--- src/rtl/nand_cpu_pkg.sv ---
// Shared types for the nand_cpu core: data word, register address,
// and the packet carried on the regfile write port.
package nand_cpu_pkg;

  localparam int NREGS  = 16;
  localparam int REG_AW = $clog2(NREGS);

  typedef logic [15:0]       word_t;
  typedef logic [REG_AW-1:0] reg_addr_t;

  typedef struct packed {
    logic      use_rw;
    reg_addr_t rw_addr;
    word_t     data;
    logic      write_ps;
    logic      ps;
  } wb_pkt_t;

  localparam wb_pkt_t WB_PKT_RESET = '{1'b0, 4'h0, 16'h0000, 1'b0, 1'b0};

  // One-hot decode of a register address onto the busy vector.
  function automatic logic [NREGS-1:0] reg_onehot(input reg_addr_t addr);
    logic [NREGS-1:0] one;
    one = {{(NREGS-1){1'b0}}, 1'b1};
    return one << addr;
  endfunction

endpackage

--- src/rtl/wb_pending_fifo.sv ---
// In-order queue of destination registers for loads still outstanding
// at d_mem. Also publishes which registers have a pending load.
module wb_pending_fifo
  import nand_cpu_pkg::*;
#(
  parameter int LD_DEPTH = 4
)
(
  input  logic              clk,
  input  logic              n_rst,
  input  logic              push,
  input  logic [REG_AW-1:0] push_addr,
  input  logic              pop,
  output logic [REG_AW-1:0] head_addr,
  output logic              full,
  output logic              empty,
  output logic [NREGS-1:0]  busy
);

  localparam int PW = $clog2(LD_DEPTH);
  localparam int CW = $clog2(LD_DEPTH + 1);

  logic [PW-1:0]      rd_ptr;
  logic [PW-1:0]      wr_ptr;
  logic [CW-1:0]      count;
  logic [REG_AW-1:0]  addr_mem [LD_DEPTH];
  logic [LD_DEPTH-1:0] entry_valid;
  logic               push_ok;
  logic               pop_ok;

  // Full blocks new issues outright; a pop in the same cycle does not make room.
  assign full      = (count == CW'(LD_DEPTH));
  assign empty     = (count == {CW{1'b0}});
  assign push_ok   = push & ~full;
  assign pop_ok    = pop & ~empty;
  assign head_addr = addr_mem[rd_ptr];

  // Queue storage, pointers (wrap naturally, depth is a power of 2) and occupancy.
  always_ff @(posedge clk) begin
    if (!n_rst) begin
      rd_ptr      <= {PW{1'b0}};
      wr_ptr      <= {PW{1'b0}};
      count       <= {CW{1'b0}};
      entry_valid <= {LD_DEPTH{1'b0}};
      for (int i = 0; i < LD_DEPTH; i++) begin
        addr_mem[i] <= {REG_AW{1'b0}};
      end
    end else begin
      if (pop_ok) begin
        entry_valid[rd_ptr] <= 1'b0;
        rd_ptr              <= rd_ptr + PW'(1);
      end
      if (push_ok) begin
        addr_mem[wr_ptr]    <= push_addr;
        entry_valid[wr_ptr] <= 1'b1;
        wr_ptr              <= wr_ptr + PW'(1);
      end
      case ({push_ok, pop_ok})
        2'b10:   count <= count + CW'(1);
        2'b01:   count <= count - CW'(1);
        default: count <= count;
      endcase
    end
  end

  // A register is busy while any live entry targets it, so duplicates keep it busy.
  always_comb begin
    busy = {NREGS{1'b0}};
    for (int i = 0; i < LD_DEPTH; i++) begin
      if (entry_valid[i]) begin
        busy = busy | reg_onehot(addr_mem[i]);
      end else begin
        busy = busy;
      end
    end
  end

endmodule

--- src/rtl/writeback_unit.sv ---
// Producer side of the regfile write port. Load returns and ALU results
// share one registered write port; load returns win and the ALU is held.
module writeback_unit
  import nand_cpu_pkg::*;
#(
  parameter int LD_DEPTH = 4
)
(
  input  logic              clk,
  input  logic              n_rst,
  input  logic              alu_valid,
  output logic              alu_ready,
  input  logic              alu_use_rw,
  input  logic [REG_AW-1:0] alu_rw_addr,
  input  logic [15:0]       alu_data,
  input  logic              alu_write_ps,
  input  logic              alu_ps,
  input  logic              ld_issue_valid,
  output logic              ld_issue_ready,
  input  logic [REG_AW-1:0] ld_rw_addr,
  input  logic              mem_resp_valid,
  input  logic [15:0]       mem_resp_data,
  output logic [NREGS-1:0]  busy,
  output logic              err,
  output logic              wb_valid,
  output logic              wb_use_rw,
  output logic [REG_AW-1:0] wb_rw_addr,
  output logic [15:0]       wb_data,
  output logic              wb_write_ps,
  output logic              wb_ps
);

  logic              q_full;
  logic              q_empty;
  logic [REG_AW-1:0] head_addr;
  logic              take_mem;
  logic              stray_resp;
  logic              wb_valid_reg;
  wb_pkt_t           wb_pkt;
  logic              next_valid;
  wb_pkt_t           next_pkt;

  // A response only counts when there is a load waiting for it.
  assign take_mem       = mem_resp_valid & ~q_empty;
  assign stray_resp     = mem_resp_valid & q_empty;
  assign alu_ready      = ~take_mem;
  assign ld_issue_ready = ~q_full;

  wb_pending_fifo #(
    .LD_DEPTH (LD_DEPTH)
  ) u_pending (
    .clk       (clk),
    .n_rst     (n_rst),
    .push      (ld_issue_valid),
    .push_addr (ld_rw_addr),
    .pop       (take_mem),
    .head_addr (head_addr),
    .full      (q_full),
    .empty     (q_empty),
    .busy      (busy)
  );

  // Pick next cycle's write: load return first, else ALU, else idle with fields held.
  always_comb begin
    next_valid = 1'b0;
    next_pkt   = wb_pkt;
    if (take_mem) begin
      next_valid = 1'b1;
      next_pkt   = '{use_rw: 1'b1, rw_addr: head_addr, data: mem_resp_data,
                     write_ps: 1'b0, ps: 1'b0};
    end else if (alu_valid) begin
      next_valid = 1'b1;
      next_pkt   = '{use_rw: alu_use_rw, rw_addr: alu_rw_addr, data: alu_data,
                     write_ps: alu_write_ps, ps: alu_ps};
    end else begin
      next_valid = 1'b0;
      next_pkt   = wb_pkt;
    end
  end

  // Registered write port and the sticky empty-queue response flag.
  always_ff @(posedge clk) begin
    if (!n_rst) begin
      wb_valid_reg <= 1'b0;
      wb_pkt       <= WB_PKT_RESET;
      err          <= 1'b0;
    end else begin
      wb_valid_reg <= next_valid;
      wb_pkt       <= next_pkt;
      err          <= err | stray_resp;
    end
  end

  assign wb_valid    = wb_valid_reg;
  assign wb_use_rw   = wb_pkt.use_rw;
  assign wb_rw_addr  = wb_pkt.rw_addr;
  assign wb_data     = wb_pkt.data;
  assign wb_write_ps = wb_pkt.write_ps;
  assign wb_ps       = wb_pkt.ps;

endmodule

--- config.mk ---
export PLATFORM = asap7
export DESIGN_NAME = writeback_unit
export DESIGN_NICKNAME = d
export VERILOG_FILES = /design/src/rtl/nand_cpu_pkg.sv /design/src/rtl/wb_pending_fifo.sv /design/src/rtl/writeback_unit.sv
export SDC_FILE = /design/constraint.sdc
export NUM_CORES = 1
export LEC_CHECK = 0
export ABC_AREA = 1
export BUFFER_PORTS_ARGS = -buffer_cell BUFx3_ASAP7_75t_R
export CAP_MARGIN = 15
export CELL_PAD_IN_SITES_DETAIL_PLACEMENT = 1
export CELL_PAD_IN_SITES_GLOBAL_PLACEMENT = 1
export CORE_MARGIN = 1.5
export CORE_UTILIZATION = 46
export CORNER = BC
export DETAILED_ROUTE_END_ITERATION = 16
export PLACE_DENSITY_LB_ADDON = 0.1
export SYNTH_ARGS = -nofsm -noshare
export SYNTH_HDL_FRONTEND = slang
export SYNTH_SLANG_ARGS = --single-unit
--- constraint.sdc ---
# times in ps, capacitances in fF
create_clock -name clk -period 270 [get_ports clk]
set_input_delay 40.5 -clock clk [delete_from_list [all_inputs] [get_ports clk]]
set_output_delay 40.5 -clock clk [all_outputs]
set_load 0.5 [all_outputs]
==> flow_summary.yaml, run 1 <==
status:
  run_status: "complete, no violations"
die:
  rows: 39
  die_y_um: 13.8
  initial_utilization_pct: 47.5
  die-area_um2: 191
  die_w_um: 13.8
  io_pins: 91
  core_um2: 113
worst_setup_path:
  end_kind: "primary output"
  crit_path_max_fanout: 7
  crit_chain: "INVx1 > NOR2x1 > AND4x1 > NOR2x1 > NAND2x1 > BUFx3"
  reg2reg_slack_ps: 82
  worstPathRequired_ps: 230
  startpoint_type: "flop"
  crit_path_frequent_cell: "NOR2x1"
  slowest_stage: "DFFHQNx2"
  critPathKind: "reg2out"
  arrival_ps: 219
  critical-path-max-stage-delay_ps: 56
detailed_routing:
  wirelength_mm: 1.26
  wl_per_cell_um: 1.97
  drtIter0Drc: 77
  ant_nets: 0
  firstDrtPassIters: 4
  drc: 0
  vias_per_cell: 6.69
  via_count: 4259
sta:
  slew_viol_final: 0
  rsz0062_at_grt: "false"
  max_slew_margin_pct: 67.0
  fmax_mhz: 3850
  timing.final.crit_share_pct: 96.1
  setup_tns_ps: 0
  postLayoutSetupSlackWorst_ps: 10.6
  worst_pin_slew_ps: 106
  finalSetupViolCount: 0
  final_hold_viol_count: 0
  min_period_ps: 259
  clock_skew_ps: 2.63
power:
  ir_drop_uv: 3950
  p_per_area_nw_per_um2: 13000
  power.leakage_uw: 0.0384
placed_design:
  io_buffers: 90
  hpwl_mm: 1.01
  gp_congestion: 0.574
  post-place-ws_ps: 54.4
synthesis:
  synth_nets: 529
  ys_warn_count: 1
  seq_area_frac_synth_pct: 29.3
  syn_area_um2: 53.7
  avgSynthCellArea_um2: 0.112
  syn-instance-count: 481
  synth_cell_types: 25
  synth_seq_cells: 54
clocking:
  insertion_delay_ps: 44
  cts.htree.levels: 2
  clkSlewWorstSetupHoldPaths_ps: 22
  holdBufCountCts: 0
  clockBufferDepth: 2
  cts_inserted_buffers: 5
  cts-root-buf: "BUFx4"
  cts_setup_buffers: 0
  cts_sinks: 54
  cts_tree: "done"
layout:
  layout-drive-gt1-share_pct: 24.3
  syn2layout_area_growth_pct: 17.6
  diodes: 0
  mostFrequentLayoutCells: "BUFx3 (100), INVx1 (79), NOR2x1 (60), NAND2x1 (58), DFFHQNx1 (53)"
  final_common_cell: "BUFx3"
  nNetsFinal: 607
grt:
  globalRouteTotalUtil_pct: 8.06
  grt_pass1_wl_mm: 2.04
  gr-total-overflow: 0
  grt_max_degree: 44
  grt_pass1_vias: 4154
flow_run:
  maxCapViolCount: 0
hold_path:
  min_path_type: "in2reg"
## per-stage QoR
step	cell area (um2)	total power, uW	hold slack (ps)	std cells	utilization (%)
after floorplan	53.7	610	40.6	481	-
after global placement	62.5	679	42.3	630	55.2
after detailed placement	62.5	683	43.3	630	55.2
after CTS	63.2	827	3.53	637	55.8
after global routing	63.2	850	2.58	637	55.8
final	63.2	821	4.17	637	55.8
## cells by family after synthesis
| kind of cell | count (synthesis) | synth area share (%) |
|---|---|---|
| DFF | 54 | 29.3 |
| AOI/OAI and AO/OA | 134 | 28.1 |
| xor gates and xnor gates | 1 | 0.299 |
| buffers and inverters | 111 | 11.2 |
| and+or+nand+nor | 181 | 31.2 |
## worst paths after layout
check	end	cells past startpoint	startpoint
worst max-delay path	busy[6]	6	u_pending.addr_mem[3][3]
worst min-delay path	wb_data[13]	3	mem_resp_data[13]
worst max register to register	u_pending.addr_mem[0][0]	7	u_pending.count[0]
worst min register to register	u_pending.addr_mem[0][3]	1	u_pending.addr_mem[0][3]
## critical path, delay by kind of cell (launching register included)
kind          cells  cell delay, ps
simple gates      4              76
flops             1              56
buf+inv           2              40
## cells in the mapped netlist
library cell,count,area [um2]
AOI211x1,1,0.175
OR5x1,2,0.233
AOI22x1,13,1.90
BUFx4,1,0.102
XOR2x2,1,0.160
OA21x2,16,1.63
INVx1,79,3.46
AO21x1,26,2.27
OA211x2,3,0.350
NAND2x1,58,5.07
OAI21x1,43,5.02
AND5x1,2,0.233
AND4x1,21,2.14
DFFHQNx1,54,15.7
AND3x1,23,2.01
OR4x1,4,0.408
AOI21x1,32,3.73
BUFx2,23,1.68
BUFx3,4,0.350
NOR2x1,60,5.25
AND2x2,5,0.437
NOR3x1,5,0.802
INVx2,2,0.117
NAND3x1,1,0.160
BUFx6f,2,0.292
## final cells by class
type                       instances  area, um2
fill                             903       50.0
multi-input combinational        316       32.0
sequential                        54       15.8
timing repair buffer             101       8.89
inverter                          81       3.57
tap                               78       2.27
clock buffer                       6      0.627
clock inverter                     1     0.0729
## power breakdown
group,internal (uW),total (uW),switching (uW),leakage (uW)
Combinational,129,286,156,0.0291
Sequential,351,383,32.0,0.00881
Clock,56.0,153,96.9,0.000516
## timing repair
action                     in CTS  in global routing
hold endpoints to repair        0                  0
setup endpoints to repair       0                  1
resized for setup               0                  1
## routing by layer
layer  up-vias  share of wire [%]  track usage, %  wire length, um
M1        1728                  -               -                -
M2        2246                 38            18.1              478
M3         220                 50            16.4              623
M4          65                7.6            2.10               96
M5           0                4.5            2.47               56
M6           0                  0               0                0
M7           -                  0               0                0
(Power assumes the default switching activity.)
==> run 2, diff against run 1 <==
--- a/config.mk
+++ b/config.mk
@@ -11,8 +11,9 @@
 export CELL_PAD_IN_SITES_DETAIL_PLACEMENT = 1
 export CELL_PAD_IN_SITES_GLOBAL_PLACEMENT = 1
 export CORE_MARGIN = 1.5
-export CORE_UTILIZATION = 46
+export CORE_UTILIZATION = 43
 export CORNER = BC
+export CTS_BUF_LIST = BUFx4_ASAP7_75t_R
 export DETAILED_ROUTE_END_ITERATION = 16
 export PLACE_DENSITY_LB_ADDON = 0.1
 export SYNTH_ARGS = -nofsm -noshare
==> constraint.sdc (replaced) <==
# times in ps, capacitances in fF
create_clock -name clk -period 290 [get_ports clk]
set_input_delay 43.5 -clock clk [delete_from_list [all_inputs] [get_ports clk]]
set_output_delay 43.5 -clock clk [all_outputs]
set_load 0.5 [all_outputs]
==> run 2 against run 1 <==
Effect of this change: non-clock buffer count fell by 5; sequential share of layout area barely moved; die area rose by 5.4%; critical path depth did not move; power fell by 5.7%; register-to-register slack got worse by 11 ps.
==> flow_summary.yaml, run 2 (synthesis results as in run 1) <==
sta:
  min_period_ps: 269
  setup_tns_ps: 0
  finalSetupViolCount: 0
  timing.final.crit_share_pct: 92.8
  fmax_mhz: 3720
  slew_viol_final: 0
  max_slew_margin_pct: 68.7
  rsz0062_at_grt: "false"
  final_hold_viol_count: 0
  clock_skew_ps: 4.01
  worst_pin_slew_ps: 100
die:
  rows: 40
  die-area_um2: 201
  die_w_um: 14.2
  initial_utilization_pct: 44.7
  io_pins: 91
  die_y_um: 14.2
  core_um2: 120
worst_setup_path:
  crit_family: "simple AND/OR/NAND/NOR gates"
  worstPathRequired_ps: 247
  crit_path_frequent_cell: "NOR2x1"
  startpoint: "u_pending.addr_mem[3][3]"
  crit_path_max_fanout: 7
  crit_buf_inv: 2
  startpoint_type: "flop"
  reg2reg_depth: 6
  r2r_start: "u_pending.count[1]"
  critPathKind: "reg2out"
  arrival_ps: 226
  worst-path-stages: 6
  reg2reg_to: "u_pending.addr_mem[1][1]"
  crit_chain: "INVx1 > NOR2x1 > AND4x1 > NOR2x1 > NAND2x1 > BUFx3"
  slowest_stage: "DFFHQNx1"
  crit_end: "busy[6]"
  critical-path-max-stage-delay_ps: 60
  end_kind: "primary output"
  reg2reg_slack_ps: 71
power:
  clkPwrFrac_pct: 19.7
  pwr-share-comb_pct: 34.0
  p_per_area_nw_per_um2: 12300
  power.leakage_uw: 0.0378
  internal-power_uw: 496
  p_switching_uw: 278
  pwr-share-seq_pct: 46.3
  ir_drop_uv: 6800
  design_power_total_uw: 774
  sw_frac_of_total_pct: 35.9
grt:
  gr-total-overflow: 0
  grt_pass1_vias: 4162
  globalRouteTotalUtil_pct: 7.66
  grt_max_degree: 44
  grt_pass1_wl_mm: 1.99
detailed_routing:
  ant_nets: 0
  wl_per_cell_um: 1.97
  drtIter0Drc: 74
  wirelength_mm: 1.25
  via_count: 4205
  drc: 0
  route.m4.wl_um: 77
  firstDrtPassIters: 3
  wl_m2_um: 503
  wl_m3_um: 592
  vias_per_cell: 6.62
layout:
  final_common_cell: "BUFx3"
  mostFrequentLayoutCells: "BUFx3 (95), INVx1 (79), NOR2x1 (60), NAND2x1 (58), DFFHQNx1 (54)"
  nNetsFinal: 602
  design_area_um2: 63.1
  layout-drive-gt1-share_pct: 23.6
  diodes: 0
  syn2layout_area_growth_pct: 17.5
  final_util_pct: 52.5
clocking:
  cts_sinks: 54
  cts_setup_buffers: 0
  cts-root-buf: "BUFx4"
  post_cts_resized: 0
  holdBufCountCts: 0
  clkSlewWorstSetupHoldPaths_ps: 24
  cts_inserted_buffers: 5
  clockBufferDepth: 2
  cts.htree.levels: 2
  cts_tree: "done"
  insertion_delay_ps: 46
placed_design:
  io_buffers: 90
  hpwl_mm: 1.00
  dpl_cell_area_um2: 62.1
  gp_congestion: 0.554
flow_run:
  maxCapViolCount: 0
hold_path:
  min_path_type: "in2reg"
status:
  run_status: "complete, no violations"
## run 2: changes by cell type in the layout (fill, tap and decap cells not counted), sizes merged
cell	before	now
CKINVDC	0	1
INV	82	83
BUF	107	101
## run 2: worst min-delay path, stage by stage
cell and delay [ps]:
BUFx3 10, INVx1 5, AOI21x1 7
## run 2: layout make-up
class,count,area [um2]
Fill cell,926,57.0
Multi-Input combinational cell,316,32.0
Sequential cell,54,15.7
Timing Repair Buffer,96,8.46
Inverter,81,3.57
Tap cell,80,2.33
Clock buffer,5,0.510
Clock inverter,3,0.510
## run 2: per-stage QoR
step / hold slack, ps / cells / setup slack (ps)
3_3_place_gp: 43.8 / 627 / 76.5
6_report: 5.79 / 635 / 21.0
3_5_place_dp: 44.5 / 627 / 72.6
2_1_floorplan: 40.6 / 481 / 107
4_1_cts: 5.71 / 635 / 22.5
5_1_grt: 4.54 / 635 / 12.7
## run 2: power by group through the flow
| stage | Clock (uW) | Combinational (uW) | Sequential, uW |
|---|---|---|---|
| after CTS | 155 | 267 | 359 |
| after global placement | 0 | 262 | 369 |
| after detailed placement | 0 | 265 | 370 |
| final | 153 | 263 | 358 |
| after global routing | 164 | 279 | 361 |
| after floorplan | 0 | 208 | 360 |
## run 2: how the worst min path moves through the flow
| stage | to | slack (ps) | depth (start not counted) | startpoint |
|---|---|---|---|---|
| 3_5_place_dp | u_pending.addr_mem[3][1] | 45 | 1 | u_pending.addr_mem[3][1] |
| 3_3_place_gp | u_pending.addr_mem[3][1] | 44 | 1 | u_pending.addr_mem[3][1] |
| 2_1_floorplan | u_pending.addr_mem[2][2] | 41 | 1 | u_pending.addr_mem[2][2] |
| 4_1_cts | wb_data[2] | 6 | 3 | mem_resp_data[2] |
| 6_report | wb_data[9] | 6 | 3 | mem_resp_data[9] |
| 5_1_grt | wb_data[9] | 5 | 3 | mem_resp_data[9] |
## run 2: routing by layer
layer  vias up  GRT usage (%)  share of wire, %
M7           -              0                 0
M6           0              0                 0
M5           0           3.01               6.0
M4          65           1.80               6.2
M3         193           15.1                47
M2        2228           17.4                40
M1        1719              -                 -
==> run 3, diff against run 2 <==
==> constraint.sdc (replaced) <==
# times in ps, capacitances in fF
create_clock -name clk -period 300 [get_ports clk]
set_input_delay 45 -clock clk [delete_from_list [all_inputs] [get_ports clk]]
set_output_delay 45 -clock clk [all_outputs]
set_load 0.5 [all_outputs]
==> run 3 against run 2 <==
Effect of this change: flip-flop and latch count unchanged; die area unchanged; hold slack better by 1.6 ps; via count up 0.95%; count of clock-buffer cells in the layout unchanged; non-clock buffer count unchanged; worst setup slack better by 8.0 ps; utilization unchanged; cell count unchanged; register-to-register slack better by 7 ps; sequential share of layout area unchanged; power down 3.5%; critical path type unchanged; largest power group unchanged.
==> flow_summary.yaml, run 3 (synthesis results as in run 1) <==
detailed_routing:
  via_count: 4245
  firstDrtPassIters: 2
  highest_layer: "M5"
  wl_m3_um: 591
  wl_per_cell_um: 1.92
  ant_nets: 0
  vias_per_cell: 6.69
  wl_m2_um: 482
  drc: 0
  route.m4.wl_um: 80
  wirelength_mm: 1.22
  drtIter0Drc: 68
grt:
  grt_max_degree: 44
  gr-total-overflow: 0
  globalRouteTotalUtil_pct: 7.62
  grt_pass1_vias: 4233
  grt_pass1_wl_mm: 1.98
clocking:
  cts_tree: "done"
  holdBufCountCts: 0
  clockBufferDepth: 2
  cts_sinks: 54
  cts_inserted_buffers: 5
  cts.htree.levels: 2
  clkSlewWorstSetupHoldPaths_ps: 23
  cts-root-buf: "BUFx4"
  cts_setup_buffers: 0
  post_cts_resized: 0
  insertion_delay_ps: 46
die:
  rows: 40
  die_y_um: 14.2
  die_w_um: 14.2
  die-area_um2: 201
  core_um2: 120
  io_pins: 91
  initial_utilization_pct: 44.7
worst_setup_path:
  reg2reg_slack_ps: 78
  crit_end: "busy[6]"
  reg2reg_depth: 6
  critPathKind: "reg2out"
  startpoint: "u_pending.addr_mem[3][3]"
  reg2reg_to: "u_pending.addr_mem[1][1]"
  startpoint_type: "flop"
  worstPathRequired_ps: 255
  arrival_ps: 226
  r2r_start: "u_pending.count[1]"
  end_kind: "primary output"
  crit_path_max_fanout: 7
layout:
  final_common_cell: "BUFx3"
  design_area_um2: 63.1
  layout-drive-gt1-share_pct: 23.6
  mostFrequentLayoutCells: "BUFx3 (95), INVx1 (79), NOR2x1 (60), NAND2x1 (58), DFFHQNx1 (54)"
  diodes: 0
  nNetsFinal: 602
  syn2layout_area_growth_pct: 17.5
status:
  run_status: "complete, no violations"
placed_design:
  gp_congestion: 0.553
  io_buffers: 90
  post-place-ws_ps: 81.3
  hpwl_um: 990
  dpl_cell_area_um2: 62.1
sta:
  postLayoutSetupSlackWorst_ps: 29.0
  clock_skew_ps: 2.93
  min_period_ps: 271
  timing.final.crit_share_pct: 90.3
  final_hold_viol_count: 0
  finalSetupViolCount: 0
  worst_pin_slew_ps: 98.6
  setup_tns_ps: 0
  fmax_mhz: 3690
  slew_viol_final: 0
  max_slew_margin_pct: 69.2
  rsz0062_at_grt: "false"
flow_run:
  maxCapViolCount: 0
power:
  p_per_area_nw_per_um2: 11800
  power.leakage_uw: 0.0378
  ir_drop_uv: 5210
  design_power_total_uw: 748
hold_path:
  min_path_type: "in2reg"
  holdPathStages: 3
[run 3: cell counts in the layout (fill, tap and decap cells not counted)]
No cell type changed its count.
[run 3: worst min-delay path by stage]
stage / startpoint / to / slack, ps
5_1_grt: mem_resp_data[12] / wb_data[12] / 6
3_3_place_gp: u_pending.addr_mem[0][3] / u_pending.addr_mem[0][3] / 43
3_5_place_dp: u_pending.addr_mem[0][3] / u_pending.addr_mem[0][3] / 43
2_1_floorplan: u_pending.addr_mem[2][2] / u_pending.addr_mem[2][2] / 41
4_1_cts: mem_resp_data[2] / wb_data[2] / 6
6_report: mem_resp_data[2] / wb_data[2] / 7
[run 3: where the power goes]
part           internal, uW  total, uW  switching [uW]  leakage (uW)
Clock                  48.8        147            98.3      0.000610
Combinational           115        254             139        0.0284
Sequential              316        346            30.2       0.00876
[run 3: metal layers]
layer,vias up,track usage [%]
M3,215,15.7
M6,0,0
M4,65,2.00
M7,-,0
M1,1719,-
M2,2246,16.3
M5,0,2.96
[run 3: critical path: stages (launching register included)]
cell and delay (ps):
DFFHQNx1 59, INVx1 30, NOR2x1 28, AND4x1 29, NOR2x1 11, NAND2x1 9
BUFx3 14
[run 3: layout make-up]
cell class / count / area (um2)
tap: 80 / 2.33
clock inverter: 3 / 0.510
timing repair buffer: 96 / 8.46
fill: 931 / 57.0
sequential: 54 / 15.7
multi-input combinational: 316 / 32.0
clock buffer: 5 / 0.510
inverter: 81 / 3.57
[run 3: per-stage QoR]
step / instances / util (%) / hold WS [ps]
after floorplan: 481 / - / 40.6
after global placement: 627 / 51.7 / 43.1
after detailed placement: 627 / 51.7 / 43.1
after CTS: 635 / 52.5 / 6.25
after global routing: 635 / 52.5 / 5.56
final: 635 / 52.5 / 7.41
